**src/rtl/cpu_mem_decode_pipe.sv**
```systemverilog
// Registered CPU address decoder with a 2-entry skid buffer on the output side.
// Optional OAM DMA engine: define CPU_DECODE_OAM_DMA_EN.
module cpu_mem_decode_pipe #(
    parameter int unsigned ADDR_W      = 16,
    parameter int unsigned RAM_SIZE    = 32'h0800,
    parameter int unsigned PPU_BASE    = 32'h2000,
    parameter int unsigned PPU_REGS    = 8,
    parameter int unsigned IO_BASE     = 32'h4000,
    parameter int unsigned EXROM_BASE  = 32'h4020,
    parameter int unsigned EXROM_REMAP = 32'h0800
) (
    input  logic              clk,
    input  logic              rst,
    input  logic              req_valid,
    output logic              req_ready,
    input  logic [ADDR_W-1:0] req_addr,
    input  logic              req_we,
    input  logic [7:0]        req_wdata,
    output logic              out_valid,
    input  logic              out_ready,
    output logic [ADDR_W-1:0] out_addr,
    output logic [1:0]        out_sel,
    output logic              out_we,
    output logic [7:0]        out_wdata,
    input  logic [7:0]        dma_rdata,
    input  logic              dma_rdata_valid,
    output logic              dma_active
);
    localparam logic [ADDR_W-1:0] L_RAM_MASK    = ADDR_W'(RAM_SIZE - 1);
    localparam logic [ADDR_W-1:0] L_PPU_MASK    = ADDR_W'(PPU_REGS - 1);
    localparam logic [ADDR_W-1:0] L_PPU_BASE    = ADDR_W'(PPU_BASE);
    localparam logic [ADDR_W-1:0] L_IO_BASE     = ADDR_W'(IO_BASE);
    localparam logic [ADDR_W-1:0] L_EXROM_BASE  = ADDR_W'(EXROM_BASE);
    localparam logic [ADDR_W-1:0] L_EXROM_REMAP = ADDR_W'(EXROM_REMAP);
    localparam int unsigned       ENT_W         = ADDR_W + 11;

    logic [ENT_W-1:0]  r_buf [2];
    logic [1:0]        r_count;
    logic              r_rd_ptr;
    logic              r_wr_ptr;
    logic              r_req_ready;

    logic [ADDR_W-1:0] w_src_addr;
    logic              w_src_we;
    logic [7:0]        w_src_wdata;
    logic              w_push;
    logic              w_pop;
    logic [1:0]        w_count_next;
    logic              w_ready_next;
    logic [ADDR_W-1:0] w_dec_addr;
    logic [1:0]        w_dec_sel;

    // Address classification; the ExROM subtraction wraps within ADDR_W bits.
    always_comb begin
        w_dec_sel  = 2'd0;
        w_dec_addr = w_src_addr & L_RAM_MASK;
        if (w_src_addr < L_PPU_BASE) begin
            w_dec_sel  = 2'd0;
            w_dec_addr = w_src_addr & L_RAM_MASK;
        end else if (w_src_addr < L_IO_BASE) begin
            w_dec_sel  = 2'd1;
            w_dec_addr = L_PPU_BASE + (w_src_addr & L_PPU_MASK);
        end else if (w_src_addr < L_EXROM_BASE) begin
            w_dec_sel  = 2'd2;
            w_dec_addr = w_src_addr;
        end else begin
            w_dec_sel  = 2'd0;
            w_dec_addr = w_src_addr - L_EXROM_BASE + L_EXROM_REMAP;
        end
    end

`ifdef CPU_DECODE_OAM_DMA_EN
    localparam logic [2:0] S_IDLE = 3'd0;
    localparam logic [2:0] S_RD   = 3'd1;
    localparam logic [2:0] S_WAIT = 3'd2;
    localparam logic [2:0] S_WR   = 3'd3;
    localparam logic [2:0] S_DONE = 3'd4;

    logic [2:0] r_state;
    logic [2:0] w_state_next;
    logic [7:0] r_page;
    logic [7:0] r_idx;
    logic [7:0] r_data;
    logic       w_cpu_acc;
    logic       w_dma_kick;
    logic       w_dma_push;

    assign w_cpu_acc  = req_valid & r_req_ready;
    assign w_dma_kick = w_cpu_acc & req_we & (req_addr == L_IO_BASE + ADDR_W'(8'h14));
    assign w_dma_push = ((r_state == S_RD) || (r_state == S_WR)) && (r_count != 2'd2);
    // The kicking write itself is consumed by the engine, never forwarded.
    assign w_push     = (w_cpu_acc & ~w_dma_kick) | w_dma_push;
    assign dma_active = (r_state != S_IDLE);

    always_comb begin
        w_src_addr  = req_addr;
        w_src_we    = req_we;
        w_src_wdata = req_wdata;
        if (r_state == S_RD) begin
            w_src_addr  = ADDR_W'({r_page, r_idx});
            w_src_we    = 1'b0;
            w_src_wdata = 8'h00;
        end else if (r_state == S_WR) begin
            w_src_addr  = L_PPU_BASE + ADDR_W'(4);
            w_src_we    = 1'b1;
            w_src_wdata = r_data;
        end
    end

    always_comb begin
        w_state_next = r_state;
        case (r_state)
            S_IDLE:  if (w_dma_kick) w_state_next = S_RD;
            S_RD:    if (w_dma_push) w_state_next = S_WAIT;
            S_WAIT:  if (dma_rdata_valid) w_state_next = S_WR;
            S_WR:    if (w_dma_push) w_state_next = (r_idx == 8'hFF) ? S_DONE : S_RD;
            S_DONE:  w_state_next = S_IDLE;
            default: w_state_next = S_IDLE;
        endcase
    end

    always_ff @(posedge clk or posedge rst) begin
        if (rst) begin
            r_state <= S_IDLE;
            r_page  <= 8'h00;
            r_idx   <= 8'h00;
            r_data  <= 8'h00;
        end else begin
            r_state <= w_state_next;
            if (w_dma_kick) begin
                r_page <= req_wdata;
                r_idx  <= 8'h00;
            end
            if ((r_state == S_WAIT) && dma_rdata_valid) r_data <= dma_rdata;
            if ((r_state == S_WR) && w_dma_push) r_idx <= r_idx + 8'h01;
        end
    end

    assign w_ready_next = (w_count_next != 2'd2) && (w_state_next == S_IDLE);
`else
    logic w_unused_dma;

    assign w_unused_dma = ^{dma_rdata, dma_rdata_valid};
    assign w_push       = req_valid & r_req_ready;
    assign w_src_addr   = req_addr;
    assign w_src_we     = req_we;
    assign w_src_wdata  = req_wdata;
    assign dma_active   = 1'b0;
    assign w_ready_next = (w_count_next != 2'd2);
`endif

    assign w_pop        = (r_count != 2'd0) && out_ready;
    assign w_count_next = r_count + 2'(w_push) - 2'(w_pop);

    always_ff @(posedge clk or posedge rst) begin
        if (rst) begin
            r_buf[0]    <= '0;
            r_buf[1]    <= '0;
            r_count     <= 2'd0;
            r_rd_ptr    <= 1'b0;
            r_wr_ptr    <= 1'b0;
            r_req_ready <= 1'b0;
        end else begin
            if (w_push) begin
                r_buf[r_wr_ptr] <= {w_dec_addr, w_dec_sel, w_src_we, w_src_wdata};
                r_wr_ptr        <= ~r_wr_ptr;
            end
            if (w_pop) r_rd_ptr <= ~r_rd_ptr;
            r_count     <= w_count_next;
            r_req_ready <= w_ready_next;
        end
    end

    assign req_ready = r_req_ready;
    assign out_valid = (r_count != 2'd0);
    assign {out_addr, out_sel, out_we, out_wdata} = r_buf[r_rd_ptr];
endmodule

```
**config.mk**
```make
export PLATFORM = asap7
export DESIGN_NAME = cpu_mem_decode_pipe
export DESIGN_NICKNAME = d
export VERILOG_FILES = /design/src/rtl/cpu_mem_decode_pipe.sv
export SDC_FILE = /design/constraint.sdc
export NUM_CORES = 1
export LEC_CHECK = 0
export BUFFER_PORTS_ARGS = -buffer_cell BUFx4_ASAP7_75t_R
export CORE_MARGIN = 1.5
export CORE_UTILIZATION = 45
export CORNER = BC
export DETAILED_ROUTE_END_ITERATION = 8
export GPL_ROUTABILITY_DRIVEN = 0
export PLACE_DENSITY = 0.68
export SYNTH_ARGS = -nofsm -noshare
export SYNTH_HDL_FRONTEND = slang
export SYNTH_SLANG_ARGS = --single-unit
```
**constraint.sdc**
```tcl
# times in ps, capacitances in fF
create_clock -name clk -period 230 [get_ports clk]
set_clock_uncertainty 20 [all_clocks]
set_input_delay 23 -clock clk [delete_from_list [all_inputs] [get_ports clk]]
set_output_delay 23 -clock clk [all_outputs]
set_load 0.5 [all_outputs]
```
======== Word level (Yosys, flattened, before mapping) ========
Index checks and enable logic that the tools add are counted.
cells by class
  order comparisons ....................... 6
  add/subtract/negate cells ............... 5
  equality and inequality tests ........... 1
  bitwise logic cells ..................... 5
  muxes and demuxes ....................... 12
  reduce and logical (&&, ||, !) cells .... 3
operators with widths
  kind                    number
  $mux 27                 4
  $bwmux 54               1
  $mux 16                 3
  $lt 16x15->1 const B    2
  $demux 27 s1            1
  $add 16x12->16 const B  1
  $lt 16x14->1 const B    1
  $sub 16x15->16 const B  1
  $add 14x3->15 const A   1
  $mux 2                  3
  $ge 2x2->1 const B      2
  $not 1->2               2
  $add 2x1->2             1
  $logic_and 1x1->1       2
  $lt 2x1->1 const B      1
  $ne 2x2->1 const B      1
  $not 1->1               2
  $reduce_bool 2->1       1
  $sub 2x1->2             1
  $and 1x1->1             1
word-level totals
  bits of input ports ..................... 38
  flip-flop bits (word level) ............. 59
  logic and storage cells ................. 38

======== Logic depth before layout (Yosys ltp) ========
Gate-level depths: netlist (run 1).
  depth in word-level cells ............... 6
  mapped depth ............................ 6
  mapped depth without buffers ............ 4

======== Least setup slack after synthesis (run 1) ========
No wires, ideal clock.
  kind .................................... register to register
  start ................................... reg r_wr_ptr
  end ..................................... reg r_buf[46] (netlist name)
  stages on the path, launching flop included .. 7
  clock period less this slack ............ 186.7 ps
  required time ........................... 195.2 ps
  setup time .............................. 14.8 ps
  path slack .............................. 43.3 ps
  arrival ................................. 152.0 ps
  path through ............................ DFFASRHQNx1 > INVx1 > OR3x1 > BUFx2 > BUFx2 > NAND2x1 > OA31x2
between the ends
  cells in the longest elaborated chain, start to end .. 6
  elaborated cells between the ends (all ways) .. 7
  those cells by class .................... order compare (2); mux (3); bitwise (1); reduce/logical (1)
RTL lines
  what                                                                   RTL line  source
  from (decl)                                                            40        logic r_wr_ptr;
  from (signal assigned)                                                 166       r_wr_ptr <= ~r_wr_ptr;
  $not 1->2 (not written as such) *                                      165       r_buf[r_wr_ptr] <= {w_dec_addr, w_dec_sel, w_src_we, w_src_wdata};
  $ge 2x2->1 (not written as such) / $lt 2x1->1 (equally long branches)  165
  $logic_and 1x1->1 (not written as such)                                165
  $mux 27 (not written as such)                                          165
  $demux 27 s1 *                                                         165
  $bwmux 54 *                                                            165
  to (signal, indexed assignment)                                        165
  to (decl)                                                              37        logic [ENT_W-1:0] r_buf [2];
Mark *: on every way between the ends. The rest lies on a longest branch, timed or not.
A chain may end at the register's enable or synchronous reset.

======== Worst setup path in the final report (run 1) ========
  start ................................... reg r_rd_ptr
  end ..................................... out out_addr[10]
between the ends
  cells in the longest elaborated chain, start to end .. 4
RTL lines
  what                                        RTL line  source
  from (decl)                                 39        logic r_rd_ptr;
  from (signal assigned)                      168       if (w_pop) r_rd_ptr <= ~r_rd_ptr;
  $not 1->2 (not written as such)             176       assign {out_addr, out_sel, out_we, out_wdata} = r_buf[r_rd_ptr];
  $mux 27 (not written as such) (3 in a row)  176
  to (decl)                                   21        output logic [ADDR_W-1:0] out_addr,
Every way passes these cells. The select of a mux whose other input is x is not followed.

==> impl_metrics.tcl, run 1 <==
set metrics [dict create \
    clockBufferDepth 2 \
    hold_ws_ps 2.87 \
    hold_viol 0 \
    fin_crit_sh_pct 98.6 \
    yosys.area.top_type "DFFASRHQNx1" \
    ff2ff_path_depth 6 \
    crit_path_end_kind "output pin" \
    hold_path_end "r_buf[26]$_DFFE_PP0P_" \
    grtUsageTotal_pct 6.62 \
    ys_ff_latch 59 \
    whs_path_depth 4 \
    reg2reg_slack_ps 7 \
    coreArea_um2 106 \
    rsz0062_at_grt "yes" \
    ir_drop_uv 12800 \
    via_count 3671 \
    postSynthAreaPerCell_um2 0.143 \
    cts-root-buf "BUFx2" \
    ant_nets 0 \
    power_frac_clock_pct 10.7 \
    antennaDiodeCount 0 \
    critical_path.reg2reg.endpoint "r_buf[44]$_DFFE_PP0P_" \
    ios 68 \
    synth_area_leaders "DFFASRHQNx1 (46%), OA21x2 (14%), NAND2x1 (12%)" \
    arrival_ps 184 \
    yosysSeqAreaShare_pct 46.0 \
    grt_max_degree 48 \
    clock_latency_ps 45 \
    p_seq_share_pct 32.9 \
    cp_slowest_cell "DFFASRHQNx1" \
    cp.required_ps 187 \
    synthFlopType "DFFASRHQNx1" \
    setup_tns_ps 0 \
    cp_max_fo 12 \
    final-setup-viol-count 0 \
    drt_iter0_markers 77 \
    cts-buffers-inserted 9 \
    fin_ws_ps 3.20 \
    pwr-share-comb_pct 56.4 \
    grt_pass1_wl_mm 1.56 \
    status "complete, no violations" \
    h-tree-depth 3 \
    route.detailed.drc 0 \
    fmax_mhz 4410 \
    yosysTopAreaCellShare_pct 46.0 \
    ys_async_sr_fraction_pct 100 \
    grt_overflow 0 \
    synthCells 340 \
    die_area_um2 180 \
    crit_family "buffers and inverters" \
    yosysMostFrequentCell "OA21x2" \
    clkTransAtPathRegs_ps 22 \
    netlist_area_um2 48.7 \
    wl_per_cell_um 1.67 \
    critPathMaxStageDelay_ps 48 \
    wl_m2_um 401 \
    internal_power_uw 1660 \
    tritoncts "built" \
    tightest_slew_ps 112 \
    r2r_start "r_wr_ptr$_DFFE_PP0P_" \
    power_density_nw_per_um2 37000 \
    layout-drive-gt1-share_pct 53.9 \
    synthTopCellsByCount "OA21x2 (66), NAND2x1 (64), DFFASRHQNx1 (59)" \
    grt_pass1_vias 3529 \
    die_y_um 13.4 \
    slew_viol_final 0 \
    switching_share_pct 33.0 \
    start_kind "flip-flop" \
    postLayoutCellArea_um2 67.1 \
    post-route-util_pct 63.1 \
    multiInputGateArea_um2 23.6 \
    leakage_uw 0.0369 \
    crit_chain "BUFx6f -> BUFx10 -> NAND2x1 -> OA21x2 -> BUFx4" \
    rows 38 \
    dr_wl_m4_um 76 \
    dpl_worst_slack_ps 16.3 \
    hp-start "req_addr[15]" \
    first_pass_iters 3 \
    final_net_count 564 \
    placed_cell_area_um2 59.1 \
    slew_headroom_pct 64.9 \
    cap_violations 0 \
    path_buf_inv 3 \
    synth_cell_types 31 \
    start_util_pct 45.8 \
    areaGrowthSynthToFinish_pct 37.8 \
    fillers 597 \
    drt-vias-per-instance 6.05 \
    top_layer "M5" \
    die_w_um 13.4 \
    io_buffers 57 \
    synth-warning-count 1 \
    clock-sinks 59 \
    min_path_type "in -> reg" \
    route.m3.wl_um 492 \
    seq_area_um2 22.4 \
    period_minus_slack_ps 227 \
    wl_mm 1.02 \
    p_sw_uw 818 \
    dpl.hpwl_um 663 \
    setup.worst_path.class "reg -> out" \
]
## area by class of cell
| class | instances | share of cell area, % |
|---|---|---|
| inverters | 38 | 2.50 |
| flip-flops and latches | 59 | 33.3 |
| well taps | 76 | 3.30 |
| repair buffers | 140 | 19.6 |
| tie cells | 60 | 3.91 |
| multi-input cells | 218 | 35.2 |
| clock inverters | 1 | 0.109 |
| clock buffers | 15 | 2.09 |
## worst max-delay path by stage
stage / from / endpoint / slack [ps] / depth (start not counted)
finish: r_rd_ptr$_DFFE_PP0P_ / out_addr[10] / 3 / 5
CTS: r_rd_ptr$_DFFE_PP0P_ / out_addr[14] / 0.7 / 4
global placement: req_addr[9] / r_buf[47]$_DFFE_PP0P_ / 16 / 5
floorplan: r_wr_ptr$_DFFE_PP0P_ / r_buf[46]$_DFFE_PP0P_ / 43 / 6
global route: r_rd_ptr$_DFFE_PP0P_ / out_sel[1] / -4 / 4
detailed placement: req_addr[9] / r_buf[47]$_DFFE_PP0P_ / 16 / 5
## state kept, by name (all words and copies together) (netlist names)
signal	count
r_wr_ptr	1
req_ready	1
r_buf	54
r_rd_ptr	1
r_count	2
## placed cells by master, fill, tap and decap left out, types with 5 or more instances in the layout
| cell | instances |
|---|---|
| OA21x2 | 66 |
| BUFx4 | 58 |
| DFFASRHQNx1 | 59 |
| OA31x2 | 7 |
| BUFx6f | 7 |
| OR2x2 | 16 |
| NAND2x1 | 49 |
| INVx1 | 37 |
| BUFx2 | 76 |
| AO21x1 | 8 |
| AND3x1 | 8 |
| TIEHIx1 | 59 |
| XNOR2x2 | 5 |
| NAND2x2 | 15 |
| AND2x2 | 11 |
| BUFx3 | 7 |
## power by group through the flow
stage / Clock, uW / Combinational [uW] / Sequential (uW)
2_1_floorplan: 0 / 856 / 796
3_3_place_gp: 0 / 1210 / 806
3_5_place_dp: 0 / 1220 / 808
4_1_cts: 269 / 1290 / 797
5_1_grt: 282 / 1470 / 826
6_report: 266 / 1400 / 815
## stage by stage
step,power [uW],cells
after floorplan,1650,398
after global placement,2020,522
after detailed placement,2020,522
after CTS,2360,599
after global routing,2580,607
final,2480,607
## worst reg2reg max path, stage by stage (launching register included)
cell and delay, ps:
DFFASRHQNx1 48, INVx1 14, OR3x1 53, BUFx6f 31, NAND2x1 9, OA31x2 22
BUFx2 13
## layer usage
metal	GRT usage, %	vias to the layer above
M1	-	1420
M2	14.9	2020
M3	12.7	189
M4	1.92	42
M5	3.02	0
M6	0	0
M7	0	-
## kinds of logic after synthesis
family,synth area share [%]
other cells,0.180
compound gates,23.2
xor+xnor,2.31
simple gates,21.2
buf+inv,7.16
flops,46.0
## repair_timing
| item | in CTS | in global routing |
|---|---|---|
| hold buffers | 61 | 3 |
| setup buffers | 0 | 1 |
| resized for setup | 0 | 28 |
| endpoints found under the hold margin | 84 | 3 |
| endpoints found under the setup margin | 0 | 23 |
(Power assumes the default switching activity.)
==> run 2: changes to the inputs <==
--- a/config.mk
+++ b/config.mk
@@ -9,6 +9,7 @@
 export CORE_MARGIN = 1.5
 export CORE_UTILIZATION = 45
 export CORNER = BC
+export CTS_CLUSTER_DIAMETER = 10
 export DETAILED_ROUTE_END_ITERATION = 8
 export GPL_ROUTABILITY_DRIVEN = 0
 export PLACE_DENSITY = 0.68
==> constraint.sdc (replaced) <==
# times in ps, capacitances in fF
create_clock -name clk -period 280 [get_ports clk]
set_clock_uncertainty 20 [all_clocks]
set_input_delay 28 -clock clk [delete_from_list [all_inputs] [get_ports clk]]
set_output_delay 28 -clock clk [all_outputs]
set_load 0.5 [all_outputs]
==> run 2 against run 1 <==
Compared with the run above:
- cell area decreased by 6.7%
- register-to-register slack improved by 53 ps
- clock power decreased by 27%
- critical endpoint is now out_addr[5]
- via count decreased by 5.6%
- worst setup slack improved by 18 ps
==> impl_metrics.tcl, run 2 (synthesis gave the netlist of run 1 again) <==
set metrics [dict create \
    areaGrowthSynthToFinish_pct 28.6 \
    min_path_type "in -> reg" \
    period_minus_slack_ps 259 \
    die_w_um 13.4 \
    ios 68 \
    grt_overflow 0 \
    first_pass_iters 4 \
    wl_per_cell_um 1.64 \
    cts-buffers-inserted 9 \
    stdcell_count 571 \
    die_y_um 13.4 \
    start_kind "flip-flop" \
    h-tree-depth 3 \
    power_frac_clock_pct 10.6 \
    rsz0062_at_grt "no" \
    route.m3.wl_um 444 \
    regMostFlops "r_buf" \
    start_util_pct 45.8 \
    dr_wl_m4_um 62 \
    final_cell_mix "OA21x2 (66), NAND2x1 (64), DFFASRHQNx1 (59), TIEHIx1 (59), BUFx4 (57)" \
    p_sw_uw 602 \
    setup.worst_path.class "reg -> out" \
    largest_reg_flops 54 \
    die_area_um2 180 \
    reg_top3 "r_buf: 54 flops, r_count: 2 flops" \
    grt_pass1_vias 3279 \
    wl_um 936 \
    cts-root-buf "BUFx2" \
    rows 38 \
    clkTransAtPathRegs_ps 21 \
    switching_share_pct 32.9 \
    tritoncts "built" \
    io_buffers 57 \
    ir_drop_uv 9110 \
    crit_path_end_kind "output pin" \
    leakage_uw 0.0326 \
    grt_pass1_wl_mm 1.54 \
    via_count 3464 \
    p_seq_share_pct 36.1 \
    post-route-util_pct 58.8 \
    drt-vias-per-instance 6.07 \
    slew_viol_final 0 \
    wl_m2_um 391 \
    fillers 598 \
    cp_max_fo 15 \
    grt_max_degree 33 \
    cap_violations 0 \
    drt_iter0_markers 76 \
    clock-sinks 59 \
    setup_tns_ps 0 \
    fmax_mhz 3860 \
    antennaDiodeCount 0 \
    fin_crit_sh_pct 92.6 \
    mostFrequentLayoutCell "OA21x2" \
    dp.cells 515 \
    cp.required_ps 232 \
    slew_headroom_pct 70.6 \
    grtUsageTotal_pct 6.57 \
    clockBufferDepth 2 \
    internal_power_uw 1230 \
    arrival_ps 211 \
    coreArea_um2 106 \
    dpl.hpwl_um 642 \
    status "complete, no violations" \
    fin_ws_ps 20.8 \
    ant_nets 0 \
    route.detailed.drc 0 \
    pwr-share-comb_pct 53.2 \
    reg2reg_slack_ps 60 \
    final-setup-viol-count 0 \
    layout-drive-gt1-share_pct 47.5 \
    clock_latency_ps 44 \
    power_density_nw_per_um2 29200 \
    dpl_worst_slack_ps 60.8 \
    hold_viol 0 \
    final_net_count 530 \
    tightest_slew_ps 93.9 \
]
run 2: cell types whose count changed in the layout (fill, tap and decap cells not counted), moves of 3 or more:
cell / previous run / this run
NAND2x2: 15 / 0
BUFx2: 76 / 52
BUFx6f: 7 / 4
BUFx3: 7 / 3
NAND2x1: 49 / 64
run 2: stage by stage:
stage                     hold WS [ps]  instance area [um2]  total power (uW)
final                             2.57                 62.6              1830
after global routing             0.102                 62.6              1900
after CTS                       0.0411                 62.4              1840
after detailed placement          19.6                 58.3              1640
after global placement            19.1                 58.3              1630
after floorplan                   12.9                 51.2              1360
run 2: layout make-up:
type | instances | area, um2 | share of cell area [%]
clock buffer | 12 | 1.08 | 1.72
clock inverter | 2 | 0.146 | 0.233
inverter | 38 | 1.68 | 2.68
multi-input combinational | 218 | 22.7 | 36.3
sequential | 59 | 22.4 | 35.7
tap | 76 | 2.22 | 3.54
tie | 60 | 2.62 | 4.19
timing repair buffer | 106 | 9.72 | 15.5
run 2: worst paths after layout:
path,from,to,depth (start not counted)
setup / recovery,r_rd_ptr$_DFFE_PP0P_,out_addr[5],4
hold / removal,req_addr[6],r_buf[44]$_DFFE_PP0P_,4
setup reg to reg,r_wr_ptr$_DFFE_PP0P_,r_buf[28]$_DFFE_PP0P_,5
hold reg to reg,r_buf[48]$_DFFE_PP0P_,r_buf[48]$_DFFE_PP0P_,1
max in group asynchronous,rst,r_buf[17]$_DFFE_PP0P_,5
min in group asynchronous,rst,r_buf[4]$_DFFE_PP0P_,4
run 2: worst max-delay path, stage by stage (launching register included):
cell,delay (ps)
DFFASRHQNx1,72
BUFx3,35
NAND2x1,17
OA21x2,17
BUFx4,17
run 2: power by group through the flow:
| stage | Clock, uW | Combinational [uW] | Sequential, uW |
|---|---|---|---|
| final | 194 | 974 | 661 |
| after global routing | 208 | 1020 | 670 |
| after detailed placement | 0 | 965 | 672 |
| after floorplan | 0 | 703 | 654 |
| after CTS | 197 | 984 | 662 |
| after global placement | 0 | 961 | 669 |
run 2: timing repair:
action,CTS,global route
hold buffers,40,2
hold endpoints to repair,70,2
setup buffers,0,0
gates resized for setup,0,0
run 2: routing by layer:
metal | global-route usage, % | part of all wire, % | up-vias
M6 | 0 | 0 | 0
M7 | 0 | 0 | -
M4 | 2.36 | 6.6 | 39
M3 | 12.3 | 47 | 163
M1 | - | - | 1350
M2 | 15.2 | 42 | 1912
M5 | 2.50 | 4.1 | 0
==> run 3: changes to the inputs <==
--- a/config.mk
+++ b/config.mk
@@ -6,6 +6,7 @@
 export NUM_CORES = 1
 export LEC_CHECK = 0
 export BUFFER_PORTS_ARGS = -buffer_cell BUFx4_ASAP7_75t_R
+export CORE_ASPECT_RATIO = 1.1
 export CORE_MARGIN = 1.5
 export CORE_UTILIZATION = 45
 export CORNER = BC
==> run 3 against run 2 <==
Compared with the run above:
- die area about the same
- worst setup slack lost 2.8 ps
- via count shrank 0.78%
==> impl_metrics.tcl, run 3 (synthesis gave the netlist of run 1 again) <==
set metrics [dict create \
    wl_per_cell_um 1.61 \
    clockBufferDepth 2 \
    cts-root-buf "BUFx2" \
    die_y_um 13.9 \
    crit_chain "BUFx3 -> NAND2x1 -> OA21x2 -> BUFx4" \
    final_cell_mix "OA21x2 (66), NAND2x1 (64), DFFASRHQNx1 (59), TIEHIx1 (59), BUFx4 (57)" \
    period_minus_slack_ps 262 \
    fmax_mhz 3820 \
    clock-sinks 59 \
    start_util_pct 46.8 \
    grt_pass1_vias 3366 \
    setup.worst_path.class "reg -> out" \
    rsz0062_at_grt "no" \
    wl_um 919 \
    regMostFlops "r_buf" \
    reg_top3 "r_buf: 54 flops, r_count: 2 flops" \
    tightest_slew_ps 210 \
    grtUsageTotal_pct 6.59 \
    cts-buffers-inserted 9 \
    power_density_nw_per_um2 30000 \
    dpl.hpwl_um 633 \
    leakage_uw 0.0329 \
    mostFrequentLayoutCell "OA21x2" \
    ios 68 \
    die_w_um 12.9 \
    final-setup-viol-count 0 \
    hold_viol 0 \
    largest_reg_flops 54 \
    via_count 3437 \
    tritoncts "built" \
    slew_headroom_pct 34.3 \
    grt_max_degree 60 \
    post_cts_resized 0 \
    status "complete, no violations" \
    coreArea_um2 104 \
    final_net_count 527 \
    die_area_um2 180 \
    fin_crit_sh_pct 93.6 \
    layout-drive-gt1-share_pct 47.4 \
    h-tree-depth 3 \
    ir_drop_uv 8070 \
    start_kind "flip-flop" \
    first_pass_iters 3 \
    ant_nets 0 \
    grt_overflow 0 \
    arrival_ps 214 \
    antennaDiodeCount 0 \
    min_path_type "in -> async" \
    cp_max_fo 12 \
    drt_iter0_markers 81 \
    dpl_worst_slack_ps 61.1 \
    rows 39 \
    drt-vias-per-instance 6.01 \
    setup_tns_ps 0 \
    io_buffers 57 \
    critPathMaxStageDelay_ps 82 \
    cp.required_ps 232 \
    areaGrowthSynthToFinish_pct 29.1 \
    slew_viol_final 0 \
    fillers 570 \
    cp_slowest_cell "DFFASRHQNx1" \
    fin_ws_ps 18.0 \
    clkTransAtPathRegs_ps 21 \
    clock_latency_ps 44 \
    crit_path_end_kind "output pin" \
    cap_violations 0 \
    grt_pass1_wl_mm 1.55 \
    route.detailed.drc 0 \
]
-- run 3: changes by cell type in the layout (fill, tap and decap cells not counted) --
cell    change
BUFx8       +2
BUFx2       -2
BUFx3       +1
INVx3       -2
BUFx6f      -1
BUFx12      +1
-- run 3: through the flow --
stage | hold WS (ps) | utilization, % | instance area, um2 | power [uW] | std cells
6_report | 3.61 | 60.4 | 62.9 | 1890 | 572
4_1_cts | 0.0179 | 60.3 | 62.8 | 1900 | 571
3_3_place_gp | 18.7 | 56.0 | 58.3 | 1640 | 517
2_1_floorplan | 12.9 | - | 51.2 | 1360 | 398
5_1_grt | 0.447 | 60.4 | 62.9 | 1970 | 572
3_5_place_dp | 18.9 | 56.0 | 58.3 | 1640 | 517
-- run 3: routing by layer --
| layer | vias up | wire length, um | GRT usage, % |
|---|---|---|---|
| M7 | - | 0 | 0 |
| M6 | 0 | 0 | 0 |
| M5 | 0 | 48 | 3.01 |
| M4 | 46 | 61 | 1.74 |
| M3 | 145 | 456 | 13.3 |
| M2 | 1900 | 353 | 14.3 |
| M1 | 1346 | - | - |
-- run 3: critical path: cells and delay by family, from the launching register on --
family / cells / cell delay [ps]
and+or+nand+nor: 1 / 14
buffers and inverters: 2 / 54
AOI/OAI and AO/OA: 1 / 17
DFF: 1 / 82
-- run 3: path summary, 6_finish.rpt --
| path | slack (ps) | start | endpoint | cells after the start |
|---|---|---|---|---|
| worst max-delay path | 18 | r_rd_ptr$_DFFE_PP0P_ | out_wdata[0] | 4 |
| worst min-delay path | 4 | rst | r_buf[4]$_DFFE_PP0P_ | 2 |
| worst max register to register | 58 | r_wr_ptr$_DFFE_PP0P_ | r_buf[32]$_DFFE_PP0P_ | 5 |
| worst min register to register | 19 | r_buf[48]$_DFFE_PP0P_ | r_buf[48]$_DFFE_PP0P_ | 1 |
| max in group asynchronous | 186 | rst | r_buf[18]$_DFFE_PP0P_ | 2 |
| min in group clk | 4 | req_addr[7] | r_buf[45]$_DFFE_PP0P_ | 3 |
-- run 3: layout make-up --
class / instances / area, um2 / share of cell area, %
clock buffer: 16 / 1.74 / 2.76
tie: 60 / 2.62 / 4.18
multi-input combinational: 218 / 22.7 / 36.2
sequential: 59 / 22.4 / 35.6
timing repair buffer: 103 / 9.45 / 15.0
tap: 78 / 2.27 / 3.62
inverter: 38 / 1.68 / 2.67
-- run 3: where the power goes --
group | switching [uW] | internal (uW)
logic | 371 | 600
registers | 117 | 549
clock network | 112 | 139
-- run 3: timing repair --
item / CTS / global route
setup endpoints to repair: 0 / 0
setup buffers: 0 / 0
endpoints found under the hold margin: 43 / 2
hold buffers: 38 / 1
